This design was run with modified .lib files in place of the original ASAP7 PDK's. Gate delays, capacitances and power were changed (see the excerpt below), so these are not the results of the original ASAP7. The PDK's .lef, .gds and wire RC files are unchanged.

--- config.mk ---
export PLATFORM = asap7
export DESIGN_NAME = counter_seq_ctrl_flat
export DESIGN_NICKNAME = d
export VERILOG_FILES = /design/src/rtl/counter_seq_ctrl_if.sv /design/src/rtl/counter_seq_ctrl.sv /design/src/flat_wrapper.sv
export SDC_FILE = /design/constraint.sdc
export NUM_CORES = 1
export LEC_CHECK = 0
export BUFFER_PORTS_ARGS = -buffer_cell BUFx2_ASAP7_75t_R
export CAP_MARGIN = 20
export CELL_PAD_IN_SITES_DETAIL_PLACEMENT = 1
export CELL_PAD_IN_SITES_GLOBAL_PLACEMENT = 1
export CORE_ASPECT_RATIO = 0.5
export CORE_MARGIN = 1
export CORE_UTILIZATION = 30
export CORNER = WC
export CTS_CLUSTER_SIZE = 25
export DETAILED_ROUTE_END_ITERATION = 16
export PLACE_DENSITY_LB_ADDON = 0.1
export SYNTH_ARGS = -nofsm -noshare
export SYNTH_HDL_FRONTEND = slang
export SYNTH_SLANG_ARGS = --single-unit
export WC_NLDM_LIB_FILES = /design/modified/asap7sc7p5t_AO_RVT_SS_nldm_211120.lib /design/modified/asap7sc7p5t_INVBUF_RVT_SS_nldm_220122.lib /design/modified/asap7sc7p5t_OA_RVT_SS_nldm_211120.lib /design/modified/asap7sc7p5t_SIMPLE_RVT_SS_nldm_211120.lib /design/modified/asap7sc7p5t_SEQ_RVT_SS_nldm_220123.lib
--- constraint.sdc ---
# times in ps, capacitances in fF
create_clock -name clk -period 665 [get_ports clk]
set_input_delay 133 -clock clk [delete_from_list [all_inputs] [get_ports clk]]
set_output_delay 133 -clock clk [all_outputs]
set_load 10 [all_outputs]
--- src/rtl/counter_seq_ctrl_if.sv ---
// Control/status bundle for counter_seq_ctrl: launch/abort/pause requests and
// latched config in, count/state/busy/done out.
interface counter_seq_ctrl_if #(
  parameter int WIDTH = 8,
  parameter int PRE_W = 4
);
  logic             start;
  logic             stop;
  logic             pause;
  logic             periodic;
  logic [WIDTH-1:0] limit;
  logic [PRE_W-1:0] prescale;
  logic [WIDTH-1:0] count;
  logic [1:0]       state;
  logic             busy;
  logic             done;

  modport master (
    output start, stop, pause, periodic, limit, prescale,
    input  count, state, busy, done
  );

  modport slave (
    input  start, stop, pause, periodic, limit, prescale,
    output count, state, busy, done
  );
endinterface

--- src/rtl/counter_seq_ctrl.sv ---
// Prescaled up-counter sequencer with one-shot/periodic modes, pause and stop.
// Optional macro COUNTER_SEQ_RESTART_EN: start while busy restarts the sequence.
//
// state  | meaning
// IDLE   | counter cleared, waiting for start
// RUN    | prescaler running, counter steps on each tick
// PAUSED | prescaler and counter frozen while pause is high
// DONE   | one-shot finished, count holds limit
module counter_seq_ctrl #(
  parameter int WIDTH = 8,
  parameter int PRE_W = 4
) (
  input  logic               clk,
  input  logic               reset,
  counter_seq_ctrl_if.slave  bus
);

  typedef enum logic [1:0] {
    S_IDLE   = 2'b00,
    S_RUN    = 2'b01,
    S_PAUSED = 2'b10,
    S_DONE   = 2'b11
  } state_t;

  state_t           r_state,    w_state_nxt;
  logic [WIDTH-1:0] r_count,    w_count_nxt;
  logic [WIDTH-1:0] r_limit,    w_limit_nxt;
  logic [PRE_W-1:0] r_pre,      w_pre_nxt;
  logic [PRE_W-1:0] r_prescale, w_prescale_nxt;
  logic             r_periodic, w_periodic_nxt;
  logic             r_done,     w_done_nxt;
  logic             w_tick;
  logic             w_restart_ok;
  logic             w_accept_start;

`ifdef COUNTER_SEQ_RESTART_EN
  assign w_restart_ok = 1'b1;
`else
  assign w_restart_ok = 1'b0;
`endif

  assign w_tick         = (r_pre == r_prescale);
  assign w_accept_start = bus.start &&
                          ((r_state == S_IDLE) || (r_state == S_DONE) || w_restart_ok);

  always_ff @(posedge clk or posedge reset) begin
    if (reset) begin
      r_state    <= S_IDLE;
      r_count    <= '0;
      r_limit    <= '0;
      r_pre      <= '0;
      r_prescale <= '0;
      r_periodic <= 1'b0;
      r_done     <= 1'b0;
    end else begin
      r_state    <= w_state_nxt;
      r_count    <= w_count_nxt;
      r_limit    <= w_limit_nxt;
      r_pre      <= w_pre_nxt;
      r_prescale <= w_prescale_nxt;
      r_periodic <= w_periodic_nxt;
      r_done     <= w_done_nxt;
    end
  end

  always_comb begin
    w_state_nxt    = r_state;
    w_count_nxt    = r_count;
    w_limit_nxt    = r_limit;
    w_pre_nxt      = r_pre;
    w_prescale_nxt = r_prescale;
    w_periodic_nxt = r_periodic;
    w_done_nxt     = 1'b0;

    if (bus.stop) begin
      w_state_nxt = S_IDLE;
      w_count_nxt = '0;
      w_pre_nxt   = '0;
    end else if (w_accept_start) begin
      w_state_nxt    = S_RUN;
      w_count_nxt    = '0;
      w_pre_nxt      = '0;
      w_limit_nxt    = bus.limit;
      w_prescale_nxt = bus.prescale;
      w_periodic_nxt = bus.periodic;
    end else begin
      case (r_state)
        S_IDLE: w_count_nxt = '0;
        S_RUN, S_PAUSED: begin
          if (bus.pause) begin
            w_state_nxt = S_PAUSED;
          end else begin
            // The release edge out of PAUSED is itself a running edge.
            w_state_nxt = S_RUN;
            if (w_tick) begin
              w_pre_nxt = '0;
              if (r_count == r_limit) begin
                w_done_nxt = 1'b1;
                if (r_periodic) w_count_nxt = '0;
                else            w_state_nxt = S_DONE;
              end else begin
                w_count_nxt = r_count + 1'b1;
              end
            end else begin
              w_pre_nxt = r_pre + 1'b1;
            end
          end
        end
        default: ;
      endcase
    end
  end

  always_comb begin
    bus.count = r_count;
    bus.state = r_state;
    bus.done  = r_done;
    bus.busy  = (r_state == S_RUN) || (r_state == S_PAUSED);
  end

endmodule

--- src/flat_wrapper.sv ---
// flat-port wrapper written by rule: the top's interface ports become plain ports
module counter_seq_ctrl_flat 
#(
  parameter int WIDTH = 8,
  parameter int PRE_W = 4
)
  (clk, reset, bus_start, bus_stop, bus_pause, bus_periodic, bus_limit, bus_prescale, bus_count, bus_state, bus_busy, bus_done);
  counter_seq_ctrl_if #(.WIDTH(WIDTH), .PRE_W(PRE_W)) bus_i ();
  input  logic clk;
  input  logic reset;
  input wire logic [$bits(bus_i.start)-1:0] bus_start;
  input wire logic [$bits(bus_i.stop)-1:0] bus_stop;
  input wire logic [$bits(bus_i.pause)-1:0] bus_pause;
  input wire logic [$bits(bus_i.periodic)-1:0] bus_periodic;
  input wire logic [$bits(bus_i.limit)-1:0] bus_limit;
  input wire logic [$bits(bus_i.prescale)-1:0] bus_prescale;
  output wire logic [$bits(bus_i.count)-1:0] bus_count;
  output wire logic [$bits(bus_i.state)-1:0] bus_state;
  output wire logic [$bits(bus_i.busy)-1:0] bus_busy;
  output wire logic [$bits(bus_i.done)-1:0] bus_done;
  assign bus_i.start = bus_start;
  assign bus_i.stop = bus_stop;
  assign bus_i.pause = bus_pause;
  assign bus_i.periodic = bus_periodic;
  assign bus_i.limit = bus_limit;
  assign bus_i.prescale = bus_prescale;
  assign bus_count = bus_i.count;
  assign bus_state = bus_i.state;
  assign bus_busy = bus_i.busy;
  assign bus_done = bus_i.done;
  counter_seq_ctrl #(.WIDTH(WIDTH), .PRE_W(PRE_W)) u_core (.clk(clk), .reset(reset), .bus(bus_i));
endmodule
--- asap7_excerpts/config.mk ---
# From asap7/config.mk (excerpt)
# The design's config.mk overrides what is set with ?=.
export DONT_USE_CELLS          = *x1p*_ASAP7* *xp*_ASAP7*
export DONT_USE_CELLS          += SDF* ICG*
export IO_PLACER_H             ?= M4
export IO_PLACER_V             ?= M5
export PLACE_DENSITY ?= 0.60
export MIN_ROUTING_LAYER       ?= M2
export MIN_CLK_ROUTING_LAYER   ?= M4
export MAX_ROUTING_LAYER       ?= M7
--- asap7_excerpts/tech.lef ---
# From asap7/lef/asap7_tech_1x_201209.lef (excerpt)
LAYER M2
  TYPE ROUTING ;
  DIRECTION HORIZONTAL ;
  WIDTH 0.018 ;
  PITCH 0.045 0.036 ;
END M2
LAYER M3
  TYPE ROUTING ;
  DIRECTION VERTICAL ;
  PITCH 0.036 ;
  WIDTH 0.018 ;
END M3
LAYER M4
  TYPE ROUTING ;
  DIRECTION HORIZONTAL ;
  PITCH 0.048 ;
  WIDTH 0.024 ;
END M4
LAYER M5
  TYPE ROUTING ;
  DIRECTION VERTICAL ;
  PITCH 0.048 ;
  WIDTH 0.024 ;
END M5
LAYER M6
  TYPE ROUTING ;
  DIRECTION HORIZONTAL ;
  PITCH 0.064 ;
  WIDTH 0.032 ;
END M6
LAYER M7
  TYPE ROUTING ;
  DIRECTION VERTICAL ;
  PITCH 0.064 ;
  WIDTH 0.032 ;
  TYPE ROUTING ;
  DIRECTION VERTICAL ;
END M7
# From asap7/lef/asap7sc7p5t_28_R_1x_220121a.lef (excerpt)
SITE asap7sc7p5t
  CLASS CORE ;
  SIZE 0.054 BY 0.270 ;
END asap7sc7p5t
--- asap7_excerpts/setRC.tcl ---
# From asap7/setRC.tcl (excerpt)
# kohm/um and fF/um, for estimates until the routed wires are extracted.
set_layer_rc -layer M2 -resistance 4.62311E-02 -capacitance 1.84542E-01
set_layer_rc -layer M3 -resistance 3.63251E-02 -capacitance 1.53955E-01
set_layer_rc -layer M4 -resistance 2.03083E-02 -capacitance 1.89434E-01
set_layer_rc -layer M5 -resistance 1.93005E-02 -capacitance 1.71593E-01
set_layer_rc -layer M6 -resistance 1.18619E-02 -capacitance 1.76146E-01
set_layer_rc -layer M7 -resistance 1.25311E-02 -capacitance 1.47030E-01
set_wire_rc -signal -resistance 3.23151E-02 -capacitance 1.73323E-01
set_wire_rc -clock -resistance 5.13971E-02 -capacitance 1.44549E-01
--- asap7_excerpts/modified/cells.lib ---
/* modified .lib: these are not the original PDK's values */
/* Excerpt of the modified library that the flow read. It holds, for a selection of cell families,
   the type with the most total area after synthesis of run 1. Some cells of the worst setup path
   after layout of run 1 are included. Delay tables are given for some arcs of that path, cut to the
   rows and columns near its slews and loads. Further tables are examples, with their first few
   index points only. Units and nominal conditions, the same in each file, are given once.
   Everything else is left out. */
/* /design/modified/asap7sc7p5t_AO_RVT_SS_nldm_211120.lib (modified) */
library (asap7sc7p5t_AO_RVT_SS_nldm_211120) {
  delay_model : table_lookup;
  capacitive_load_unit (1,ff);
  leakage_power_unit : "1pW";
  time_unit : "1ps";
  voltage_unit : "1V";
  nom_voltage : 0.63;
  lu_table_template (delay_template_7x7_x1) {
    variable_1 : input_net_transition;
    variable_2 : total_output_net_capacitance;
  }
  cell (AO221x1_ASAP7_75t_R) {
    area : 0.1458;
    leakage_power () {
      value : 1816.6;
    }
    pin (Y) {
      direction : output;
      function : "(A1 * A2) + (B1 * B2) + (C)";
      timing () {
        related_pin : "A1";
        timing_sense : positive_unate;
        timing_type : combinational;
        cell_rise (delay_template_7x7_x1) {
          index_1 ("5, 10");
          index_2 ("0.72, 1.44");
          values ( \
            "42.3993, 49.0491", \
            "44.0573, 50.7219" \
          );
        }
      }
    }
    pin (A1) {
      direction : input;
      capacitance : 0.533329;
      rise_capacitance : 0.529869;
      fall_capacitance : 0.533329;
    }
    pin (A2) {
      direction : input;
      capacitance : 0.493695;
      rise_capacitance : 0.492586;
      fall_capacitance : 0.493695;
    }
    pin (B1) {
      direction : input;
      capacitance : 0.59006;
      rise_capacitance : 0.589925;
      fall_capacitance : 0.59006;
    }
    pin (B2) {
      direction : input;
      capacitance : 0.550294;
      rise_capacitance : 0.550294;
      fall_capacitance : 0.545303;
    }
    pin (C) {
      direction : input;
      capacitance : 0.546432;
      rise_capacitance : 0.54132;
      fall_capacitance : 0.546432;
    }
  }
}
/* /design/modified/asap7sc7p5t_INVBUF_RVT_SS_nldm_220122.lib (modified) */
library (asap7sc7p5t_INVBUF_RVT_SS_nldm_211120) {
  lu_table_template (delay_template_7x7_x1) {
    variable_1 : input_net_transition;
    variable_2 : total_output_net_capacitance;
  }
  cell (BUFx2_ASAP7_75t_R) {
    area : 0.0729;
    pin (Y) {
      direction : output;
      function : "A";
      timing () {
        related_pin : "A";
        timing_sense : positive_unate;
        timing_type : combinational;
        cell_rise (delay_template_7x7_x1) {
          index_1 ("80, 160");
          index_2 ("5.76, 11.52, 23.04");
          values ( \
            "103.777, 135.068, 196.673", \
            "127.9, 159.38, 220.971" \
          );
        }
      }
    }
    pin (A) {
      direction : input;
      capacitance : 0.450785;
      rise_capacitance : 0.450785;
      fall_capacitance : 0.450674;
    }
  }
  cell (BUFx6f_ASAP7_75t_R) {
    area : 0.1458;
    leakage_power () {
      value : 3281.47;
    }
    pin (Y) {
      direction : output;
      function : "A";
    }
    pin (A) {
      direction : input;
      capacitance : 0.996124;
      rise_capacitance : 0.996124;
      fall_capacitance : 0.995038;
    }
  }
  cell (INVx1_ASAP7_75t_R) {
    area : 0.04374;
    leakage_power () {
      value : 622.299;
    }
    pin (Y) {
      direction : output;
      function : "!A";
      timing () {
        related_pin : "A";
        timing_sense : negative_unate;
        timing_type : combinational;
        cell_rise (delay_template_7x7_x1) {
          index_1 ("20, 40, 80");
          index_2 ("2.88, 5.76, 11.52");
          values ( \
            "45.146, 73.4632, 130.108", \
            "56.8349, 85.2341, 141.707", \
            "76.883, 108.629, 165.277" \
          );
        }
      }
    }
    pin (A) {
      direction : input;
      capacitance : 0.480376;
      rise_capacitance : 0.480376;
      fall_capacitance : 0.479833;
    }
  }
}
/* /design/modified/asap7sc7p5t_OA_RVT_SS_nldm_211120.lib (modified) */
library (asap7sc7p5t_OA_RVT_SS_nldm_211120) {
  lu_table_template (delay_template_7x7_x1) {
    variable_1 : input_net_transition;
    variable_2 : total_output_net_capacitance;
  }
  power_lut_template (power_template_7x7_x1) {
    variable_1 : input_transition_time;
    variable_2 : total_output_net_capacitance;
  }
  cell (OA21x2_ASAP7_75t_R) {
    area : 0.10206;
    leakage_power () {
      value : 1622.19;
    }
    pin (Y) {
      direction : output;
      function : "(A1 * B) + (A2 * B)";
      timing () {
        related_pin : "A1";
        timing_sense : positive_unate;
        timing_type : combinational;
        cell_rise (delay_template_7x7_x1) {
          index_1 ("5, 10, 20");
          index_2 ("1.44, 2.88, 5.76");
          values ( \
            "36.5387, 43.5594, 55.8132", \
            "38.3914, 45.4217, 57.6795", \
            "42.5686, 49.5655, 61.8326" \
          );
        }
      }
      internal_power () {
        related_pin : "B";
        when : "(!A1 * A2)";
        rise_power (power_template_7x7_x1) {
          index_1 ("5, 10");
          index_2 ("1.44, 2.88");
          values ( \
            "0.0991109, 0.103465", \
            "0.0977242, 0.101925" \
          );
        }
      }
    }
    pin (A1) {
      direction : input;
      capacitance : 0.513005;
      rise_capacitance : 0.508331;
      fall_capacitance : 0.513005;
    }
    pin (A2) {
      direction : input;
      capacitance : 0.542924;
      rise_capacitance : 0.542924;
      fall_capacitance : 0.542145;
    }
    pin (B) {
      direction : input;
      capacitance : 0.531608;
      rise_capacitance : 0.531608;
      fall_capacitance : 0.525547;
    }
  }
}
/* /design/modified/asap7sc7p5t_SIMPLE_RVT_SS_nldm_211120.lib (modified) */
library (asap7sc7p5t_SIMPLE_RVT_SS_nldm_211120) {
  lu_table_template (delay_template_7x7_x1) {
    variable_1 : input_net_transition;
    variable_2 : total_output_net_capacitance;
  }
  power_lut_template (power_template_7x7_x1) {
    variable_1 : input_transition_time;
    variable_2 : total_output_net_capacitance;
  }
  cell (AND2x2_ASAP7_75t_R) {
    area : 0.08748;
    leakage_power () {
      value : 2552.06;
    }
    pin (Y) {
      direction : output;
      function : "(A * B)";
      timing () {
        related_pin : "A";
        timing_sense : positive_unate;
        timing_type : combinational;
        cell_rise (delay_template_7x7_x1) {
          index_1 ("5, 10");
          index_2 ("1.44, 2.88");
          values ( \
            "45.8972, 55.1001", \
            "48.2101, 57.4084" \
          );
        }
      }
    }
    pin (A) {
      direction : input;
      capacitance : 0.451971;
      rise_capacitance : 0.451971;
      fall_capacitance : 0.441526;
    }
    pin (B) {
      direction : input;
      capacitance : 0.495292;
      rise_capacitance : 0.494787;
      fall_capacitance : 0.495292;
    }
  }
  cell (NAND2x1_ASAP7_75t_R) {
    area : 0.08748;
    leakage_power () {
      value : 1040.3;
    }
    pin (Y) {
      direction : output;
      function : "(!A) + (!B)";
      timing () {
        related_pin : "A";
        timing_sense : negative_unate;
        timing_type : combinational;
        cell_rise (delay_template_7x7_x1) {
          index_1 ("5, 10");
          index_2 ("0.72, 1.44");
          values ( \
            "14.9452, 19.6842", \
            "16.5869, 21.3665" \
          );
        }
      }
    }
    pin (A) {
      direction : input;
      capacitance : 0.943397;
      rise_capacitance : 0.943397;
      fall_capacitance : 0.910268;
    }
    pin (B) {
      direction : input;
      capacitance : 0.942933;
      rise_capacitance : 0.942839;
      fall_capacitance : 0.942933;
    }
  }
  cell (NOR2x1_ASAP7_75t_R) {
    area : 0.08748;
    leakage_power () {
      value : 1284.9;
    }
    pin (Y) {
      direction : output;
      function : "(!A * !B)";
      timing () {
        related_pin : "A";
        timing_sense : negative_unate;
        timing_type : combinational;
        cell_rise (delay_template_7x7_x1) {
          index_1 ("5, 10, 20");
          index_2 ("0.72, 1.44");
          values ( \
            "21.3354, 28.45", \
            "23.8325, 30.9999", \
            "28.1554, 35.3764" \
          );
        }
      }
    }
    pin (A) {
      direction : input;
      capacitance : 0.799174;
      rise_capacitance : 0.776128;
      fall_capacitance : 0.799174;
    }
    pin (B) {
      direction : input;
      capacitance : 0.812306;
      rise_capacitance : 0.812306;
      fall_capacitance : 0.810841;
    }
  }
  cell (OR3x1_ASAP7_75t_R) {
    area : 0.08748;
    leakage_power () {
      value : 1382;
    }
    pin (Y) {
      direction : output;
      function : "(A) + (B) + (C)";
      timing () {
        related_pin : "A";
        timing_sense : positive_unate;
        timing_type : combinational;
        cell_rise (delay_template_7x7_x1) {
          index_1 ("5, 10, 20");
          index_2 ("0.72, 1.44");
          values ( \
            "26.5661, 33.2962", \
            "28.9745, 35.7377", \
            "33.7774, 40.5048" \
          );
        }
      }
    }
    pin (A) {
      direction : input;
      capacitance : 0.626064;
      rise_capacitance : 0.626064;
      fall_capacitance : 0.62522;
    }
    pin (B) {
      direction : input;
      capacitance : 0.582429;
      rise_capacitance : 0.574912;
      fall_capacitance : 0.582429;
    }
    pin (C) {
      direction : input;
      capacitance : 0.583023;
      rise_capacitance : 0.572839;
      fall_capacitance : 0.583023;
    }
  }
  cell (TIEHIx1_ASAP7_75t_R) {
    area : 0.04374;
    leakage_power () {
      value : 0.744823;
    }
    pin (H) {
      direction : output;
      function : "1";
    }
  }
  cell (XOR2x2_ASAP7_75t_R) {
    area : 0.16038;
    leakage_power () {
      value : 2666.14;
    }
    pin (Y) {
      direction : output;
      function : "(A * !B) + (!A * B)";
      timing () {
        related_pin : "A";
        timing_sense : positive_unate;
        timing_type : combinational;
        when : "!B";
        cell_rise (delay_template_7x7_x1) {
          index_1 ("5, 10, 20");
          index_2 ("1.44, 2.88");
          values ( \
            "32.7206, 38.7684", \
            "34.1634, 40.1983", \
            "36.6488, 42.6835" \
          );
        }
      }
      internal_power () {
        related_pin : "B";
        when : "!A";
        rise_power (power_template_7x7_x1) {
          index_1 ("5, 10");
          index_2 ("1.44, 2.88, 5.76");
          values ( \
            "0.0860954, 0.0887288, 0.0916883", \
            "0.0855668, 0.0880941, 0.0910778" \
          );
        }
      }
    }
    pin (A) {
      direction : input;
      capacitance : 0.754057;
      rise_capacitance : 0.697321;
      fall_capacitance : 0.754057;
    }
    pin (B) {
      direction : input;
      capacitance : 0.802029;
      rise_capacitance : 0.802029;
      fall_capacitance : 0.794905;
    }
  }
}
/* /design/modified/asap7sc7p5t_SEQ_RVT_SS_nldm_220123.lib (modified) */
library (asap7sc7p5t_SEQ_RVT_SS_nldm_220123) {
  lu_table_template (delay_template_7x7) {
    variable_1 : input_net_transition;
    variable_2 : total_output_net_capacitance;
  }
  power_lut_template (passive_power_template_7x1) {
    variable_1 : input_transition_time;
  }
  cell (DFFASRHQNx1_ASAP7_75t_R) {
    area : 0.37908;
    leakage_power () {
      value : 2602.85;
    }
    pin (QN) {
      direction : output;
      function : "IQN";
      timing () {
        related_pin : "CLK";
        timing_sense : non_unate;
        timing_type : rising_edge;
        cell_fall (delay_template_7x7) {
          index_1 ("40, 80");
          index_2 ("1.44, 2.88, 5.76");
          values ( \
            "109.283, 124.491, 146.459", \
            "121.109, 136.318, 158.309" \
          );
        }
      }
    }
    pin (CLK) {
      direction : input;
      capacitance : 0.442662;
      rise_capacitance : 0.442662;
      fall_capacitance : 0.442064;
      internal_power () {
        when : "(!D * !RESETN * !SETN * !QN)";
        rise_power (passive_power_template_7x1) {
          index_1 ("5, 10, 20");
          values ( \
            "0.131606, 0.130632, 0.129088" \
          );
        }
      }
    }
    pin (D) {
      direction : input;
      capacitance : 0.538367;
      rise_capacitance : 0.538367;
      fall_capacitance : 0.532127;
    }
    pin (RESETN) {
      direction : input;
      capacitance : 0.718106;
      rise_capacitance : 0.718106;
      fall_capacitance : 0.715087;
    }
    pin (SETN) {
      direction : input;
      capacitance : 1.04694;
      rise_capacitance : 1.04694;
      fall_capacitance : 1.04642;
    }
    ff (IQN,IQNN) {
      clear : "!SETN";
      clocked_on : "CLK";
      next_state : "!D";
      preset : "!RESETN";
    }
  }
}
The following results are with the modified .lib, not the original.
### Cells and area after synthesis of run 1, for the excerpt's cell types

Cells by type:

| cell type | count | area of all instances (um2) |
|---|---|---|
| DFFASRHQNx1 | 28 | 10.614 |
| XOR2x2 | 11 | 1.764 |
| OA21x2 | 16 | 1.633 |
| NAND2x1 | 17 | 1.487 |
| INVx1 | 22 | 0.962 |
| AO221x1 | 5 | 0.729 |
| AND2x2 | 8 | 0.700 |
| OR3x1 | 8 | 0.700 |
| BUFx6f | 3 | 0.437 |
| NOR2x1 | 5 | 0.437 |
| BUFx2 | 5 | 0.364 |
| TIEHIx1 | 1 | 0.044 |
| types not in the excerpt (17) | 40 | 4.418 |
| all cells | 169 | 24.290 |

### Cell delays on the worst setup path of the routed design of run 1

With extracted wires. A load is pins plus wire; the timer also models wire resistance, so a delay can differ from the table's value at that load.

| start of the path | value |
|---|---|
| path kind | register to output |
| clock arrival at the launching flip-flop | 141.0 ps |

Arcs:

| cell type | pins | edge in and out | wire delay to the input (ps) | slew at the input (ps) | output load (fF) | arc delay (ps) | arrival at the output (ps) |
|---|---|---|---|---|---|---|---|
| DFFASRHQNx1 | CLK to QN | rise to fall | 0.0 | 79.9 | 3.01 | 137.2 | 278.2 |
| INVx1 | A to Y | fall to rise | 0.3 | 66.1 | 4.06 | 82.3 | 360.7 |
| BUFx2 | A to Y | rise to rise | 0.6 | 112.3 | 10.18 | 136.9 | 498.2 |

| at the end point | value |
|---|---|
| arrival | 499.4 ps |
| required time | 532.0 ps |
| slack | 32.6 ps |

The following results are with the modified .lib, not the original.
==> results of run 1 <==
[report_power, final]
| part | internal, mW | switching [mW] |
|---|---|---|
| Sequential | 0.0226 | 0.00454 |
| Combinational | 0.0114 | 0.0157 |
| Clock | 0.00392 | 0.0124 |
| Total | 0.0379 | 0.0326 |
[routing by layer]
layer | track usage, % | up-vias | share of wire, %
M1 | - | 648 | -
M2 | 12.1 | 957 | 42
M3 | 10.2 | 55 | 47
M4 | 1.96 | 25 | 5.6
M5 | 1.67 | 0 | 5.2
M6 | 0 | 0 | 0
M7 | 0 | - | 0
[synth_stat cells, types with 2 or more instances]
cell type / count
AO221x1: 5
BUFx6f: 3
INVx1: 22
OR4x2: 2
OA211x2: 4
AND2x2: 8
NAND2x1: 17
OR4x1: 2
AO21x1: 7
OA21x2: 16
BUFx2: 5
AOI21x1: 5
DFFASRHQNx1: 28
XOR2x2: 11
NOR3x1: 2
OAI21x1: 2
OR3x1: 8
OR2x2: 3
AND3x1: 5
NOR2x1: 5
[flip-flops by register name, indices dropped and copies added, names as in the netlist]
register	flops
u_core.bus.count	8
u_core.r_limit	8
u_core.r_pre	4
u_core.r_prescale	4
u_core.bus.state	2
u_core.bus.done	1
u_core.r_periodic	1
[kinds of logic after synthesis]
group / share of synthesized area [%]
flops: 43.7
buf+inv: 7.26
other cells: 0.180
simple gates: 21.5
xor+xnor: 8.64
compound gates: 18.7
[cell type report]
type / count / area share, %
repair buffers: 33 / 8.72
multi-input cells: 110 / 41.0
clock buffers: 3 / 1.06
tie cells: 28 / 4.24
well taps: 46 / 4.64
inverters: 22 / 3.38
clock inverters: 1 / 0.202
flip-flops and latches: 28 / 36.7
[final timing paths]
check                                    start                  end  slack (ps)  cells past startpoint
setup / recovery           u_core.bus.count[3]         bus_count[3]          33                      2
hold / removal                    bus_limit[6]    u_core.r_limit[6]          29                      2
setup reg to reg               u_core.r_pre[1]  u_core.bus.count[5]         103                      5
hold reg to reg              u_core.r_limit[7]    u_core.r_limit[7]         116                      2
max in group asynchronous                reset  u_core.bus.count[5]         441                      3
min in group asynchronous                reset  u_core.bus.state[1]          44                      2
==> metrics, run 1 <==
status finished, final reports clean; critical path required time 532 ps; Final WS setup 32.6 ps; cts bufs inserted 3; Reg area 10.6 µm²; post-synth top area cell DFFASRHQNx1; hold_ws 29.2 ps; RSZ-0062 raised after global routing no; root buf cell BUFx4; GRT Resource Usage Total 5.30%; fmax 1.58 GHz; area grow syn2layout 19.0%; CTS tree done; Static Leak 235 nW; final hold vios 0; Residual DRC 0; Top-Level Pins 30; Synth Flop Type DFFASRHQNx1; Synth Register Bits 28; cts repair resizes 0; M4 WL post-DR 28 µm; Cell Area, Synth 24.3 µm²; # port buffers 29; Placed Instances 267; M2 wire length 210 µm; Final Cycle Share 95.1%; row cnt 23; commonest non-fill, non-tap cell in the layout BUFx2; Post-Syn Area per Cell 0.144 µm²; Multi-input gate area 11.9 µm²; filler instances 475; Clock Tree Buf Depth 2; first-pass GRT wire length 806 µm; synth warn 1; sequential cell area fraction in the yosys report 43.7%; Max rail drop VDD 970 µV; top cell type's share of synthesized area 43.7%; Cell Area, Placed 28.5 µm²; asr flop ratio synth 100%; CP Max Fanout 6; drt initial violations 31; worst stage delay on the critical path 137 ps; Crit Path Category flop to output port; Setup Skew 10.7 ps; Tmin final 632 ps; H-tree depth 1; Worst Setup End Kind output port; DR vias/cell 6.22; cts hold-fix bufs 0; final setup fails 0; Worst Path Buf+Inv 2; count of cell types in the netlist 29; # Max-Cap Violations 0; routed wl M3 234 µm; drt wl/cell 1.85 µm; initial core utilization 30.8%; CP cell instances INVx1 -> BUFx2; final design utilization 36.7%; die height 8.36 µm; antenna diode count 0; Layout Cells excl Fill 271; most frequent cells in the layout BUFx2 (29), DFFASRHQNx1 (28), TIEHIx1 (28), INVx1 (21), NAND2x1 (17); First-pass DRT Iterations 3; largest cells by area after synthesis DFFASRHQNx1 (44%), XOR2x2 (7.3%), OA21x2 (6.7%); Worst path top cell family by delay buffers and inverters; Syn Inst Count 169; Worst setup SP type flop; Setup Fix Bufs, Post-CTS 0; Worst EP arrival 499 ps; HPWL after DPL 390 µm; slowest CP cell DFFASRHQNx1; vias in the first global route 1,717; Total Nets Final 244; Die Wd 14.7 µm; Design Area, Final 28.9 µm²; Final TNS setup 0 ps; WL final 500 µm; Clock Sinks 28; actual slew at the worst max-slew pin 183 ps; share of cells above drive strength 1 38.2%; clock latency at the later pin of the worst-skew pair 143 ps; largest net degree at the start of global routing 18; Pins Over Slew Limit 0; Remaining Overflow, GRT 0; Power per Cell Area 2450 mW/mm²; power consumption 0.0708 mW; max_slew headroom 42.7%; pre-CTS WS 104 ps; Post-DRT Antenna Nets 0; clk slew on worst S/H paths 80 ps; Final GP Congestion 0.507; die area 123 µm²; via count 1,685; worst min path class input pin to flop; core area 78.8 µm²
Note: power is estimated with default switching activity, not from simulation.
==> run 2: changes to the inputs <==
--- a/config.mk
+++ b/config.mk
@@ -5,16 +5,17 @@
 export SDC_FILE = /design/constraint.sdc
 export NUM_CORES = 1
 export LEC_CHECK = 0
-export BUFFER_PORTS_ARGS = -buffer_cell BUFx2_ASAP7_75t_R
 export CAP_MARGIN = 20
 export CELL_PAD_IN_SITES_DETAIL_PLACEMENT = 1
 export CELL_PAD_IN_SITES_GLOBAL_PLACEMENT = 1
 export CORE_ASPECT_RATIO = 0.5
 export CORE_MARGIN = 1
-export CORE_UTILIZATION = 30
+export CORE_UTILIZATION = 37
 export CORNER = WC
 export CTS_CLUSTER_SIZE = 25
 export DETAILED_ROUTE_END_ITERATION = 16
+export DONT_BUFFER_PORTS = 1
+export MAX_ROUTING_LAYER = M5
 export PLACE_DENSITY_LB_ADDON = 0.1
 export SYNTH_ARGS = -nofsm -noshare
 export SYNTH_HDL_FRONTEND = slang
The following results are with the modified .lib, not the original.
==> run 2 against run 1 <==
Compared with the run above:
- die area shrank 16%
- cell count decreased by 5.2%
- critical path type unchanged
- total power down 2.2%
- highest routed layer unchanged
- clock-buffer cell count unchanged
- cell area down 2.1%
- largest cell class unchanged
==> metrics, run 2 (synthesized netlist as in run 1, its figures left out) <==
Clock Tree Buf Depth 2 (unchanged); pre-CTS WS 104 ps (about the same); Final GP Congestion 0.545 (was 0.507); Tmin final 596 ps (was 632 ps); Residual DRC 0 (unchanged); initial core utilization 39.5% (was 30.8%); Crit Path Category flop to output port (unchanged); drt initial violations 26 (was 31); largest net degree at the start of global routing 29 (was 18); clk slew on worst S/H paths 73 ps (was 80 ps); cts hold-fix bufs 12 (was 0); fmax 1.68 GHz (was 1.58 GHz); Die Wd 13.5 µm (was 14.7 µm); HPWL after DPL 360 µm (was 390 µm); clock latency at the later pin of the worst-skew pair 138 ps (was 143 ps); die height 7.73 µm (was 8.36 µm); CP Max Fanout 7 (was 6); core area 61.5 µm² (was 78.8 µm²); Setup Fix Bufs, Post-CTS 0 (unchanged); share of cells above drive strength 1 35.9% (was 38.2%); GRT Resource Usage Total 7.52% (was 5.30%); Final TNS setup 0 ps (unchanged); row cnt 20 (was 23); # Max-Cap Violations 0 (unchanged); Clock Sinks 28 (unchanged); first-pass GRT wire length 764 µm (was 806 µm); Total Nets Final 237 (was 244); CP cell instances INVx1 -> BUFx3 (was INVx1 -> BUFx2); cts repair resizes 0 (unchanged); DR vias/cell 6.38 (was 6.22); Internal 0.0375 mW (was 0.0379 mW); WL final 469 µm (was 500 µm); Remaining Overflow, GRT 0 (unchanged); die area 104 µm² (was 123 µm²); # port buffers 0 (was 29); via count 1,640 (was 1,685); root buf cell BUFx4 (unchanged); RSZ-0062 raised after global routing no (unchanged); Worst Setup SP u_core.bus.count[0] (was u_core.bus.count[3]); Worst setup SP type flop (unchanged); Top-Level Pins 30 (unchanged); Crit Reg-Reg Endpoint u_core.bus.count[5] (unchanged); H-tree depth 1 (unchanged); Post-DRT Antenna Nets 0 (unchanged); worst min path class input pin to flop (unchanged); Worst Setup End Kind output port (unchanged); max_slew headroom 25.5% (was 42.7%); status finished, final reports clean (unchanged); switching power 0.0315 mW (was 0.0326 mW); Setup Skew 7.45 ps (was 10.7 ps); Pins Over Slew Limit 0 (unchanged); critical path required time 532 ps (about the same); cts bufs inserted 3 (unchanged); final setup fails 0 (unchanged); First-pass DRT Iterations 3 (unchanged); CTS tree done (unchanged); final design utilization 46.0% (was 36.7%); Worst EP arrival 463 ps (was 499 ps); clock share of power 22.3% (was 23.1%); Final Cycle Share 89.7% (was 95.1%); Static Leak 235 nW (about the same); vias in the first global route 1,605 (was 1,717); FF-to-FF setup slack 96 ps (was 103 ps); actual slew at the worst max-slew pin 239 ps (was 183 ps); power consumption 0.0692 mW (was 0.0708 mW); sw frac 45.5% (was 46.1%); Worst R2R Start u_core.r_pre[1] (unchanged); filler instances 409 (was 475); Worst setup endpoint bus_count[0] (was bus_count[3]); most frequent cells in the layout DFFASRHQNx1 (28), TIEHIx1 (28), INVx1 (21), NAND2x1 (17), OA21x2 (16) (was BUFx2 (29), DFFASRHQNx1 (28), TIEHIx1 (28), INVx1 (21), NAND2x1 (17)); area grow syn2layout 16.6% (was 19.0%); slowest CP cell DFFASRHQNx1 (unchanged); Max rail drop VDD 912 µV (was 970 µV); hold_ws 16.0 ps (was 29.2 ps); Seq pwr share 39.3% (was 38.4%); antenna diode count 0 (unchanged); Final WS setup 68.6 ps (was 32.6 ps); final hold vios 0 (unchanged); worst stage delay on the critical path 153 ps (was 137 ps); drt wl/cell 1.82 µm (was 1.85 µm); Power per Cell Area 2440 mW/mm² (was 2450 mW/mm²); cells on worst reg2reg path 5 (unchanged); Comb pwr share 38.4% (was 38.5%)
[run 2: worst min-delay path by stage]
stage	from	to	slack [ps]	cells past startpoint
2_1_floorplan	u_core.r_limit[0]	u_core.r_limit[0]	113	2
6_report	bus_pause	u_core.bus.state[1]	16	2
4_1_cts	bus_pause	u_core.bus.state[1]	13	2
5_1_grt	bus_pause	u_core.bus.state[1]	8	2
3_3_place_gp	u_core.r_limit[7]	u_core.r_limit[7]	119	2
3_5_place_dp	u_core.r_limit[6]	u_core.r_limit[6]	119	2
[run 2: cell type report]
class / instances / area (µm²) / share of cell area (%)
tie cells: 28 / 1.22 / 4.33
repair buffers: 26 / 2.16 / 7.62
flip-flops and latches: 28 / 10.6 / 37.5
multi-input cells: 110 / 11.9 / 41.9
clock buffers: 3 / 0.306 / 1.08
well taps: 40 / 1.17 / 4.12
inverters: 22 / 0.977 / 3.45
[run 2: worst max-delay path: cells and delay by family (launching register included)]
kind / cells / cell delay (ps)
DFF: 1 / 153
buffers and inverters: 2 / 172
[run 2: layer usage]
layer  track usage, %  wire length, µm  vias up
M5               1.65               24        0
M3               10.8              207       65
M6                  -                0        0
M2               13.6              208      918
M1                  -                -      633
M4               2.16               28       24
M7                  -                0        -
[run 2: power by group through the flow]
stage	clock network [mW]	registers (mW)	logic [mW]
floorplan	0	0.0269	0.0240
global placement	0	0.0278	0.0257
detailed placement	0	0.0279	0.0260
CTS	0.0159	0.0273	0.0268
global route	0.0169	0.0277	0.0281
finish	0.0154	0.0272	0.0266
[run 2: through the flow]
| stage | instance area (µm²) | std cells |
|---|---|---|
| 3_5_place_dp | 27.1 | 242 |
| 2_1_floorplan | 25.5 | 196 |
| 3_3_place_gp | 27.1 | 242 |
| 5_1_grt | 28.3 | 257 |
| 4_1_cts | 28.3 | 257 |
| 6_report | 28.3 | 257 |
==> run 3: changes to the inputs <==
--- a/config.mk
+++ b/config.mk
@@ -17,6 +17,7 @@
 export DONT_BUFFER_PORTS = 1
 export MAX_ROUTING_LAYER = M5
 export PLACE_DENSITY_LB_ADDON = 0.1
+export REMOVE_ABC_BUFFERS = 1
 export SYNTH_ARGS = -nofsm -noshare
 export SYNTH_HDL_FRONTEND = slang
 export SYNTH_SLANG_ARGS = --single-unit
The following results are with the modified .lib, not the original.
==> run 3 against run 2 <==
Compared with the run above:
- routed wire length grew 1.3%
- sequential share of layout area grew 0.19 points
- hold slack gained 1.1 ps
- first-iteration DRC count shrank 23%
- utilization shrank 0.24 points
- non-clock buffer count shrank 1
- fmax is essentially flat
- setup slack gained 0.42 ps
- highest routed layer unchanged
==> metrics, run 3 (synthesized netlist as in run 1, its figures left out) <==
status finished, final reports clean (unchanged); clk slew on worst S/H paths 71 ps (was 73 ps); Clock Tree Buf Depth 2 (unchanged); actual slew at the worst max-slew pin 240 ps (was 239 ps); Worst setup SP type flop (unchanged); clock latency at the later pin of the worst-skew pair 139 ps (was 138 ps); Tmin final 596 ps (about the same); Setup Skew 7.66 ps (was 7.45 ps); FF-to-FF setup slack 100 ps (was 96 ps); Top-Level Pins 30 (unchanged); First-pass DRT Iterations 3 (unchanged); Final GP Congestion 0.534 (was 0.545); drt initial violations 20 (was 26); initial core utilization 39.5% (unchanged); cts bufs inserted 3 (unchanged); core area 61.5 µm² (unchanged); Residual DRC 0 (unchanged); vias in the first global route 1,626 (was 1,605); max_slew headroom 24.8% (was 25.5%); Placed Instances 241 (was 242); WL final 475 µm (was 469 µm); # Max-Cap Violations 0 (unchanged); most frequent cells in the layout DFFASRHQNx1 (28), TIEHIx1 (28), INVx1 (21), NAND2x1 (17), OA21x2 (16) (unchanged); H-tree depth 1 (unchanged); Static Leak 233 nW (was 235 nW); final design utilization 45.8% (was 46.0%); die area 104 µm² (unchanged); Worst EP arrival 463 ps (about the same); Max rail drop VDD 845 µV (was 912 µV); Die Wd 13.5 µm (unchanged); Remaining Overflow, GRT 0 (unchanged); fmax 1.68 GHz (about the same); largest net degree at the start of global routing 29 (unchanged); row cnt 20 (unchanged); Final TNS setup 0 ps (unchanged); GRT Resource Usage Total 7.90% (was 7.52%); final hold vios 0 (unchanged); Pins Over Slew Limit 0 (unchanged); Design Area, Final 28.2 µm² (was 28.3 µm²); root buf cell BUFx4 (unchanged); critical path required time 532 ps (about the same); Clock Sinks 28 (unchanged); # port buffers 0 (unchanged); CP Max Fanout 7 (unchanged); Cell Area, Placed 27.0 µm² (was 27.1 µm²); Total Nets Final 236 (was 237); Post-DRT Antenna Nets 0 (unchanged); share of cells above drive strength 1 35.6% (was 35.9%); Layout Cells excl Fill 256 (was 257); drt wl/cell 1.86 µm (was 1.82 µm); CTS tree done (unchanged); die height 7.73 µm (unchanged); antenna diode count 0 (unchanged); area grow syn2layout 16.0% (was 16.6%); RSZ-0062 raised after global routing no (unchanged); HPWL after DPL 357 µm (was 360 µm); Setup Fix Bufs, Post-CTS 0 (unchanged); via count 1,633 (was 1,640); Final Cycle Share 89.6% (was 89.7%); Worst Setup End Kind output port (unchanged); Power per Cell Area 2450 mW/mm² (was 2440 mW/mm²); final setup fails 0 (unchanged); first-pass GRT wire length 784 µm (was 764 µm); Crit Path Category flop to output port (unchanged); hold_ws 17.1 ps (was 16.0 ps); worst min path class input pin to flop (unchanged); DR vias/cell 6.38 (about the same)
run 3: cell type report:
class                           count  area [µm²]
Multi-Input combinational cell    110        11.9
Timing Repair Buffer               25        2.01
Inverter                           22       0.977
Fill cell                         416        33.4
Tap cell                           40        1.17
Tie cell                           28        1.22
Clock buffer                        3       0.306
Sequential cell                    28        10.6
run 3: worst paths after layout:
check	start	endpoint	depth (start not counted)
worst max-delay path	u_core.bus.state[1]	bus_busy	2
worst min register to register	u_core.r_prescale[2]	u_core.r_prescale[2]	2
min in group asynchronous	reset	u_core.r_limit[3]	2
max in group asynchronous	reset	u_core.bus.count[6]	2
worst max register to register	u_core.r_pre[1]	u_core.bus.count[5]	5
worst min-delay path	bus_pause	u_core.bus.state[1]	2
run 3: critical path, cell delays in order (launching register included):
cell	delay, ps
DFFASRHQNx1	116
XNOR2x2	79
INVx1	128
run 3: per-stage QoR:
step | setup WS, ps | power, mW
6_report | 69.0 | 0.0690
3_5_place_dp | 107 | 0.0537
4_1_cts | 63.1 | 0.0699
5_1_grt | 46.6 | 0.0729
2_1_floorplan | 52.9 | 0.0501
3_3_place_gp | 112 | 0.0535
run 3: routing by layer:
| metal | part of all wire, % | track usage [%] | wire length, µm | vias up |
|---|---|---|---|---|
| M6 | 0 | - | 0 | 0 |
| M4 | 7.2 | 2.97 | 34 | 23 |
| M3 | 46 | 11.7 | 218 | 64 |
| M7 | 0 | - | 0 | - |
| M1 | - | - | - | 631 |
| M2 | 43 | 13.4 | 205 | 915 |
| M5 | 3.8 | 1.56 | 18 | 0 |
run 3: timing repair:
| action | 4_1_cts | 5_1_grt |
|---|---|---|
| hold buffers | 12 | 0 |
| endpoints found under the hold margin | 12 | 0 |
| resized for setup | 0 | 0 |
run 3: power breakdown:
group,leakage [nW],total (mW),internal [mW],switching [mW]
logic,190,0.0265,0.0111,0.0153
registers,40.6,0.0272,0.0226,0.00455
clock network,2.87,0.0153,0.00372,0.0116
